==> config.mk <==
export PLATFORM = ihp-sg13g2
export DESIGN_NAME = load_store_unit_flat
export DESIGN_NICKNAME = d
export VERILOG_FILES = /design/src/rtl/load_store_unit_if.sv /design/src/rtl/load_store_unit.sv /design/src/flat_wrapper.sv
export SDC_FILE = /design/constraint.sdc
export NUM_CORES = 1
export LEC_CHECK = 0
export ABC_AREA = 1
export BUFFER_PORTS_ARGS = -buffer_cell sg13g2_buf_4
export CORE_MARGIN = 20
export CORE_UTILIZATION = 58
export CTS_CLUSTER_DIAMETER = 120
export DETAILED_ROUTE_END_ITERATION = 10
export GPL_ROUTABILITY_DRIVEN = 0
export PLACE_DENSITY = 0.89
export SYNTH_ARGS = -nofsm -noshare
export SYNTH_HDL_FRONTEND = slang
export SYNTH_SLANG_ARGS = --single-unit
==> constraint.sdc <==
create_clock -name clk -period 3.1 [get_ports clk]
set_input_delay 0.62 -clock clk [delete_from_list [all_inputs] [get_ports clk]]
set_output_delay 0.62 -clock clk [all_outputs]
set_load 0.02 [all_outputs]
==> src/rtl/load_store_unit_if.sv <==
// Bundle between the execute stage, the load/store unit and the word-addressed data memory.
// The slave modport is the unit's view; the master modport is the CPU-plus-memory side.
interface load_store_unit_if;
    logic        ReqValid;
    logic        ReqReady;
    logic        ReqWrite;
    logic [1:0]  ReqSize;
    logic        ReqSigned;
    logic [31:0] ReqAddr;
    logic [31:0] ReqWData;
    logic        RespValid;
    logic        RespError;
    logic [31:0] RespRData;
    logic [31:0] Address;
    logic        MemRead;
    logic        MemWrite;
    logic [31:0] WriteData;
    logic [31:0] ReadData;

    modport slave (
        input  ReqValid, ReqWrite, ReqSize, ReqSigned, ReqAddr, ReqWData, ReadData,
        output ReqReady, RespValid, RespError, RespRData, Address, MemRead, MemWrite, WriteData
    );

    modport master (
        output ReqValid, ReqWrite, ReqSize, ReqSigned, ReqAddr, ReqWData, ReadData,
        input  ReqReady, RespValid, RespError, RespRData, Address, MemRead, MemWrite, WriteData
    );
endinterface

==> src/rtl/load_store_unit.sv <==
// Load/store unit: byte/half/word accesses to a word-addressed memory, sub-word stores done
// as read-modify-write, loads returned lane-aligned and sign- or zero-extended.
module load_store_unit #(
    parameter int unsigned MEM_WORDS = 64
) (
    input  logic             clk,
    input  logic             rst_n,
    load_store_unit_if.slave bus
);

    typedef enum logic [1:0] {IDLE, READ, WRITE, RESP} state_t;

    state_t      r_state;
    state_t      w_state_nxt;
    logic        r_write;
    logic [1:0]  r_size;
    logic        r_signed;
    logic [1:0]  r_off;
    logic [15:0] r_sub_wdata;
    logic [29:0] r_addr;
    logic [31:0] r_wdata;
    logic [31:0] r_buf;
    logic        r_err;

    logic        w_accept;
    logic        w_err;
    logic        w_word_store;

    function automatic logic [31:0] f_extend(input logic [31:0] word, input logic [1:0] off,
                                             input logic [1:0] size, input logic sgn);
        logic [31:0] w_sh;
        w_sh = word >> {off, 3'b000};
        case (size)
            2'b00:   f_extend = {{24{sgn & w_sh[7]}}, w_sh[7:0]};
            2'b01:   f_extend = {{16{sgn & w_sh[15]}}, w_sh[15:0]};
            default: f_extend = word;
        endcase
    endfunction

    function automatic logic [31:0] f_merge(input logic [31:0] word, input logic [1:0] off,
                                            input logic [1:0] size, input logic [15:0] data);
        logic [31:0] w_mask;
        logic [31:0] w_lanes;
        if (size == 2'b00) begin
            w_mask  = 32'h0000_00ff << {off, 3'b000};
            w_lanes = {4{data[7:0]}};
        end else begin
            w_mask  = 32'h0000_ffff << {off, 3'b000};
            w_lanes = {2{data}};
        end
        f_merge = (word & ~w_mask) | (w_lanes & w_mask);
    endfunction

    assign w_accept     = bus.ReqValid && (r_state == IDLE);
    assign w_word_store = bus.ReqWrite && (bus.ReqSize == 2'b10);
    assign w_err        = (bus.ReqSize == 2'b11)
                       || ((bus.ReqSize == 2'b01) && bus.ReqAddr[0])
                       || ((bus.ReqSize == 2'b10) && (bus.ReqAddr[1:0] != 2'b00))
                       || ({2'b00, bus.ReqAddr[31:2]} >= MEM_WORDS);

    always_ff @(posedge clk or negedge rst_n) begin
        if (!rst_n) begin
            r_state <= IDLE;
        end else begin
            r_state <= w_state_nxt;
        end
    end

    always_comb begin
        w_state_nxt = r_state;
        case (r_state)
            IDLE: begin
                if (w_accept) begin
                    if (w_err)             w_state_nxt = RESP;
                    else if (w_word_store) w_state_nxt = WRITE;
                    else                   w_state_nxt = READ;
                end
            end
            READ:    w_state_nxt = r_write ? WRITE : RESP;
            WRITE:   w_state_nxt = RESP;
            RESP:    w_state_nxt = IDLE;
            default: w_state_nxt = IDLE;
        endcase
    end

    always_ff @(posedge clk or negedge rst_n) begin
        if (!rst_n) begin
            r_write     <= 1'b0;
            r_size      <= 2'b00;
            r_signed    <= 1'b0;
            r_off       <= 2'b00;
            r_sub_wdata <= 16'h0;
            r_addr      <= 30'h0;
            r_wdata     <= 32'h0;
            r_buf       <= 32'h0;
            r_err       <= 1'b0;
        end else if (w_accept) begin
            r_write     <= bus.ReqWrite;
            r_size      <= bus.ReqSize;
            r_signed    <= bus.ReqSigned;
            r_off       <= bus.ReqAddr[1:0];
            r_sub_wdata <= bus.ReqWData[15:0];
            r_addr      <= bus.ReqAddr[31:2];
            r_err       <= w_err;
            if (!w_err && w_word_store) begin
                r_wdata <= bus.ReqWData;
            end
        end else if (r_state == READ) begin
            r_buf <= bus.ReadData;
            // Merged word is registered here so it is stable for the whole WRITE cycle.
            if (r_write) begin
                r_wdata <= f_merge(bus.ReadData, r_off, r_size, r_sub_wdata);
            end
        end
    end

    assign bus.ReqReady  = (r_state == IDLE) && rst_n;
    assign bus.MemRead   = (r_state == READ);
    assign bus.MemWrite  = (r_state == WRITE);
    assign bus.RespValid = (r_state == RESP);
    assign bus.RespError = (r_state == RESP) && r_err;
    assign bus.Address   = {2'b00, r_addr};
    assign bus.WriteData = r_wdata;
    assign bus.RespRData = ((r_state == RESP) && !r_write && !r_err)
                         ? f_extend(r_buf, r_off, r_size, r_signed) : 32'h0;

endmodule
==> src/flat_wrapper.sv <==
// flat-port wrapper written by rule: the top's interface ports become plain ports
module load_store_unit_flat 
#(
    parameter int unsigned MEM_WORDS = 64
)
  (clk, rst_n, bus_ReqValid, bus_ReqWrite, bus_ReqSize, bus_ReqSigned, bus_ReqAddr, bus_ReqWData, bus_ReadData, bus_ReqReady, bus_RespValid, bus_RespError, bus_RespRData, bus_Address, bus_MemRead, bus_MemWrite, bus_WriteData);
  load_store_unit_if bus_i ();
  input  logic clk;
  input  logic rst_n;
  input wire logic [$bits(bus_i.ReqValid)-1:0] bus_ReqValid;
  input wire logic [$bits(bus_i.ReqWrite)-1:0] bus_ReqWrite;
  input wire logic [$bits(bus_i.ReqSize)-1:0] bus_ReqSize;
  input wire logic [$bits(bus_i.ReqSigned)-1:0] bus_ReqSigned;
  input wire logic [$bits(bus_i.ReqAddr)-1:0] bus_ReqAddr;
  input wire logic [$bits(bus_i.ReqWData)-1:0] bus_ReqWData;
  input wire logic [$bits(bus_i.ReadData)-1:0] bus_ReadData;
  output wire logic [$bits(bus_i.ReqReady)-1:0] bus_ReqReady;
  output wire logic [$bits(bus_i.RespValid)-1:0] bus_RespValid;
  output wire logic [$bits(bus_i.RespError)-1:0] bus_RespError;
  output wire logic [$bits(bus_i.RespRData)-1:0] bus_RespRData;
  output wire logic [$bits(bus_i.Address)-1:0] bus_Address;
  output wire logic [$bits(bus_i.MemRead)-1:0] bus_MemRead;
  output wire logic [$bits(bus_i.MemWrite)-1:0] bus_MemWrite;
  output wire logic [$bits(bus_i.WriteData)-1:0] bus_WriteData;
  assign bus_i.ReqValid = bus_ReqValid;
  assign bus_i.ReqWrite = bus_ReqWrite;
  assign bus_i.ReqSize = bus_ReqSize;
  assign bus_i.ReqSigned = bus_ReqSigned;
  assign bus_i.ReqAddr = bus_ReqAddr;
  assign bus_i.ReqWData = bus_ReqWData;
  assign bus_i.ReadData = bus_ReadData;
  assign bus_ReqReady = bus_i.ReqReady;
  assign bus_RespValid = bus_i.RespValid;
  assign bus_RespError = bus_i.RespError;
  assign bus_RespRData = bus_i.RespRData;
  assign bus_Address = bus_i.Address;
  assign bus_MemRead = bus_i.MemRead;
  assign bus_MemWrite = bus_i.MemWrite;
  assign bus_WriteData = bus_i.WriteData;
  load_store_unit #(.MEM_WORDS(MEM_WORDS)) u_core (.clk(clk), .rst_n(rst_n), .bus(bus_i));
endmodule
# --- After elaboration in Yosys (flattened, before gate mapping) ---
# Index checks and enable logic that the tools add are counted.
# W data, S select, Z words.
op_classes:
  mux: 19
  n_reduce_logical: 22
  n_eq_ne: 9
  bitwise: 7
  n_lt_le_gt_ge: 1
  n_shift: 3
op_table:
  columns: ["cell", "count"]
  rows:
  - ["$mux W32", 13]
  - ["$and A32 B32 Y32", 2]
  - ["$pmux W32 S2", 1]
  - ["$not A32 Y32", 1]
  - ["$or A32 B32 Y32", 1]
  - ["$shl A16 B5 Y32 const A", 1]
  - ["$shl A8 B5 Y32 const A", 1]
  - ["$shr A32 B5 Y16", 1]
  - ["$ge A30 B7 Y1 const B", 1]
  - ["$logic_and A1 B1 Y1", 9]
  - ["$eq A2 B2 Y1 const B", 4]
  - ["$pmux W2 S4", 1]
  - ["$eq A2 B1 Y1 const B", 3]
  - ["$mux W2", 3]
  - ["$reduce_bool A2 Y1", 3]
  - ["$logic_not A2 Y1", 2]
  - ["$logic_not A1 Y1", 3]
  - ["$logic_or A1 B1 Y1", 3]
  - ["$reduce_and A3 Y1", 1]
  - ["$and A1 B1 Y1", 2]
  - ["$ne A2 B1 Y1 const B", 1]
  - ["$ne A2 B2 Y1 const B", 1]
  - ["$reduce_and A2 Y1", 1]
  - ["$mux W1", 1]
  - ["$not A1 Y1", 1]
totals:
  regBits: 119
  out_inout_bits: 101
  in_bits: 103
  elab_cells: 71

# --- Longest topological paths before layout ---
depth:
  depth_word: 11
  mapped_depth: 11
  depth_no_buf: 9

# --- Least setup slack after synthesis ---
# Ideal clock, no wire load.
synth_timing:
  path_type: "register to output"
  startpoint: "reg u_core.r_state[0]"
  endpoint: "out bus_RespRData[2]"
  setup_slack_ns: 1.498
  t_arrival_ns: 0.982
  path_stages_with_launch: 7
  path_cell_list: "dfrbpq_1 -> nand2_1 -> inv_1 -> nand3b_1 -> buf_1 -> buf_1 -> nor3_1"
synth_between:
  elab_chain_cells: 4
synth_lines:
  columns: ["element", "line_no", "rtl"]
  rows:
  - ["from (decl)", "load_store_unit.sv:13", "state_t r_state;"]
  - ["from (signal assigned)", "load_store_unit.sv:65", "r_state <= w_state_nxt;"]
  - ["$eq A2 B2 Y1", null, null]
  - ["via bus_RespValid", "flat_wrapper.sv:18", "output wire logic [$bits(bus_i.RespValid)-1:0] bus_RespValid;"]
  - ["$logic_and A1 B1 Y1 (2 in series)", "load_store_unit.sv:124", "assign bus.RespRData = ((r_state == RESP) && !r_write && !r_err)"]
  - ["$mux W32", "load_store_unit.sv:125", "? f_extend(r_buf, r_off, r_size, r_signed) : 32'h0;"]
  - ["to (decl)", "flat_wrapper.sv:20", "output wire logic [$bits(bus_i.RespRData)-1:0] bus_RespRData;"]
# The timed path passes the listed nets, and every way through them passes these cells.

# --- Final worst setup path ---
layout_timing:
  startpoint: "reg u_core.r_state[0]"
  endpoint: "out bus_RespRData[29]"
layout_between:
  elab_chain_cells: 4
layout_lines:
  columns: ["element", "line_no"]
  rows:
  - ["$eq A2 B2 Y1", "load_store_unit.sv:124"]
  - ["$logic_and A1 B1 Y1 (2 in series)", "load_store_unit.sv:124"]
  - ["$mux W32", "load_store_unit.sv:125"]
# No other way between the ends.

==> metrics.txt <==
status finished, violations left; failing checks fanout limit; DRT Wirelength 34.1 mm; largest net degree at the start of global routing 17; leading post-synthesis cells by cell area dfrbpq_1, nand2_1, o21ai_1, mux2_1, nand3_1; post-synth top area cell dfrbpq_1; fraction of the mapped netlist area in simple logic gates 27.2%; Post-CTS Setup Bufs 0; synthesized area 12,000 um2; Peak VDD IR 15.3 mV; Yosys warnings 1; max-fanout violation count 1; synthesis-to-layout area growth 38.9%; Synth Register Bits 119; clk sinks 119; initial antenna violation count 0; dominant cell by count in the synthesized netlist nand2_1; total grt overflow 0; Worst Setup Path Type flop to output pin; # nets final 1,242; Max Clk Rate about 410 MHz; xor and xnor area share after synthesis 0%; iteration count of the initial detailed-routing pass 5; Critical Path, Cell by Cell nand2_1 -> inv_1 -> nand3b_1 -> buf_1 -> buf_1 -> buf_1 -> nor2_2 -> buf_4; Pins Over Slew Limit 0; drt wl/cell 29.8 um; Slew HR between 80% and 90%; slowest stage delay, CP 270 ps; CP required between 2000 and 2500 ps; setup_tns 0 ps; Post-Syn Instances 849; detailed-route via count 7,189; HPWL Detailed between 20 and 25 mm; Pwr Density 503 nW/um2; static leakage 389 nW; CTS clk-pin slew, worst paths 30 ps; unrepaired setup endpoints after global routing false; worst-path fanout max 8; GRT Total Usage 13.5%; first-pass GRT wire length 50.6 mm; number of gates resized after CTS 0; # port buffers 201; worst-skew pair later-pin latency 370 ps; TAP cells 0; Startpoint Class flop; Avg Inst Size Synth 14.1 um2; CTS Buffer Depth 3; Core ar. approximately 20,000 um2; Seq/Total Area, Yosys 48.7%; Post-synth top cells nand2_1, dfrbpq_1, o21ai_1; mux share of post-synthesis cell area 4.70%; hold crit path type flop to flop; Arr. time, crit path 1820 ps; skew final 8.19 ps; Rows 37; Die Wd 184 um; # diodes 0; post-route minimum period about 2400 ps; hold buffers post-CTS 0; total die area 33,700 um2; die height 184 um; Starting DRT DRC Count approximately 580; Vias/cell 6.27; Slew @ Worst Pin 363 ps; Max-cap violations 0; Synth cell types 24; post-synth top area share between 40% and 50%; final core utilization 82.9%; top_reg_cell synth dfrbpq_1; period utilisation layout 78.8%; DRC errors left 0; total power 8.37 mW; CTS tree built; CTS Buf Count 49; Worst setup EP type output pin; layout cell share with drive strength beyond 1 roughly a quarter; vias in the first global route about 7k; Initial Util about three fifths; H-tree depth 5; largest family of logic cells by synthesized area simple AND/OR/NAND/NOR gates; I/O pin count around 200; antenna-violating nets left 0; most used cell, CP buf_1; final hold vios 0; final count of negative-setup-slack endpoints 0; Fill cells 700; slowest CP cell nand3b_1; post-synthesis compound-gate area fraction 11.4%; Root Driver buf_8
kinds of logic (layout without fill, tap and decap cells):
kind of cell / Yosys count / in the layout
and+or+nand+nor: 410 / 410
AOI/OAI and AO/OA: 149 / 149
buffers and inverters: 139 / 435
DFF: 119 / 119
muxes: 31 / 31
other: 1 / 2
flip-flops by register name (all words and copies together), names as in the netlist:
name	count
u_core.r_buf	32
u_core.r_addr	30
u_core.r_state	2
u_core.r_write	1
u_core.r_err	1
u_core.r_off	2
u_core.r_signed	1
u_core.r_size	2
u_core.bus.WriteData	32
u_core.r_sub_wdata	16
report_power, final:
group	switching, mW	internal [mW]
sequential	0.367	3.09
combinational	1.62	1.13
clock	0.630	1.53
total	2.62	5.75
path summary, 6_finish.rpt:
check	start	cells after the start	slack (ps)	end
max	u_core.r_state[0]$_DFFE_PN0P_	8	660	bus_RespRData[29]
min reg2reg	u_core.r_buf[10]$_DFFE_PN0P_	2	290	u_core.r_buf[10]$_DFFE_PN0P_
min in group asynchronous	rst_n	1	480	u_core.r_buf[15]$_DFFE_PN0P_
max reg2reg	u_core.r_state[0]$_DFFE_PN0P_	10	1320	u_core.bus.WriteData[27]$_DFFE_PN0P_
max in group asynchronous	rst_n	5	1660	u_core.bus.WriteData[3]$_DFFE_PN0P_
min	u_core.r_buf[10]$_DFFE_PN0P_	2	290	u_core.r_buf[10]$_DFFE_PN0P_
critical path: cells and delay by family, from the launching register on:
family,cells,cell delay (ps)
DFF,1,240
and+or+nand+nor,3,480
buffers and inverters,5,740
layout make-up:
class	instances	area [um2]	share of cell area [%]
Clock buffer	49	1500	9.04
Timing Repair Buffer	288	3550	21.3
Tie cell	2	14.5	0.0873
Multi-Input combinational cell	590	5190	31.2
Inverter	89	499	3.00
Clock inverter	9	49.0	0.295
Sequential cell	119	5830	35.0
metal layers:
| layer | track usage [%] | vias to the layer above | routed length, um |
|---|---|---|---|
| Metal5 | 0 | - | 42 |
| Metal4 | 1.28 | 8 | 3020 |
| Metal3 | 18.7 | 442 | 13600 |
| Metal2 | 36.3 | 3337 | 17500 |
| Metal1 | - | 3402 | - |
through the flow:
step                      setup slack [ps]  area [um2]  hold slack [ps]  std cells
final                                  656       16600              294       1146
after CTS                              656       16600              293       1146
after floorplan                       1500       12000              268        850
after global placement                 970       15100              280       1088
after detailed placement               880       15100              282       1088
after global routing                   529       16600              307       1146
cell usage in the layout, fill, tap and decap left out:
| cell type | count |
|---|---|
| nand3_1 | 59 |
| nor2_2 | 13 |
| and2_1 | 2 |
| buf_8 | 33 |
| nor2b_1 | 7 |
| nor3_1 | 9 |
| mux2_1 | 31 |
| a21oi_1 | 43 |
| nand3b_1 | 1 |
| inv_1 | 94 |
| o21ai_1 | 97 |
| tielo | 2 |
| nor2b_2 | 10 |
| dfrbpq_1 | 119 |
| nor2_1 | 42 |
| buf_4 | 201 |
| nand2_1 | 256 |
| inv_2 | 2 |
| nand2b_1 | 3 |
| nand2_2 | 8 |
| buf_1 | 87 |
| a22oi_1 | 9 |
| buf_16 | 16 |
| inv_4 | 2 |
Power figures use the tool's default switching activity.
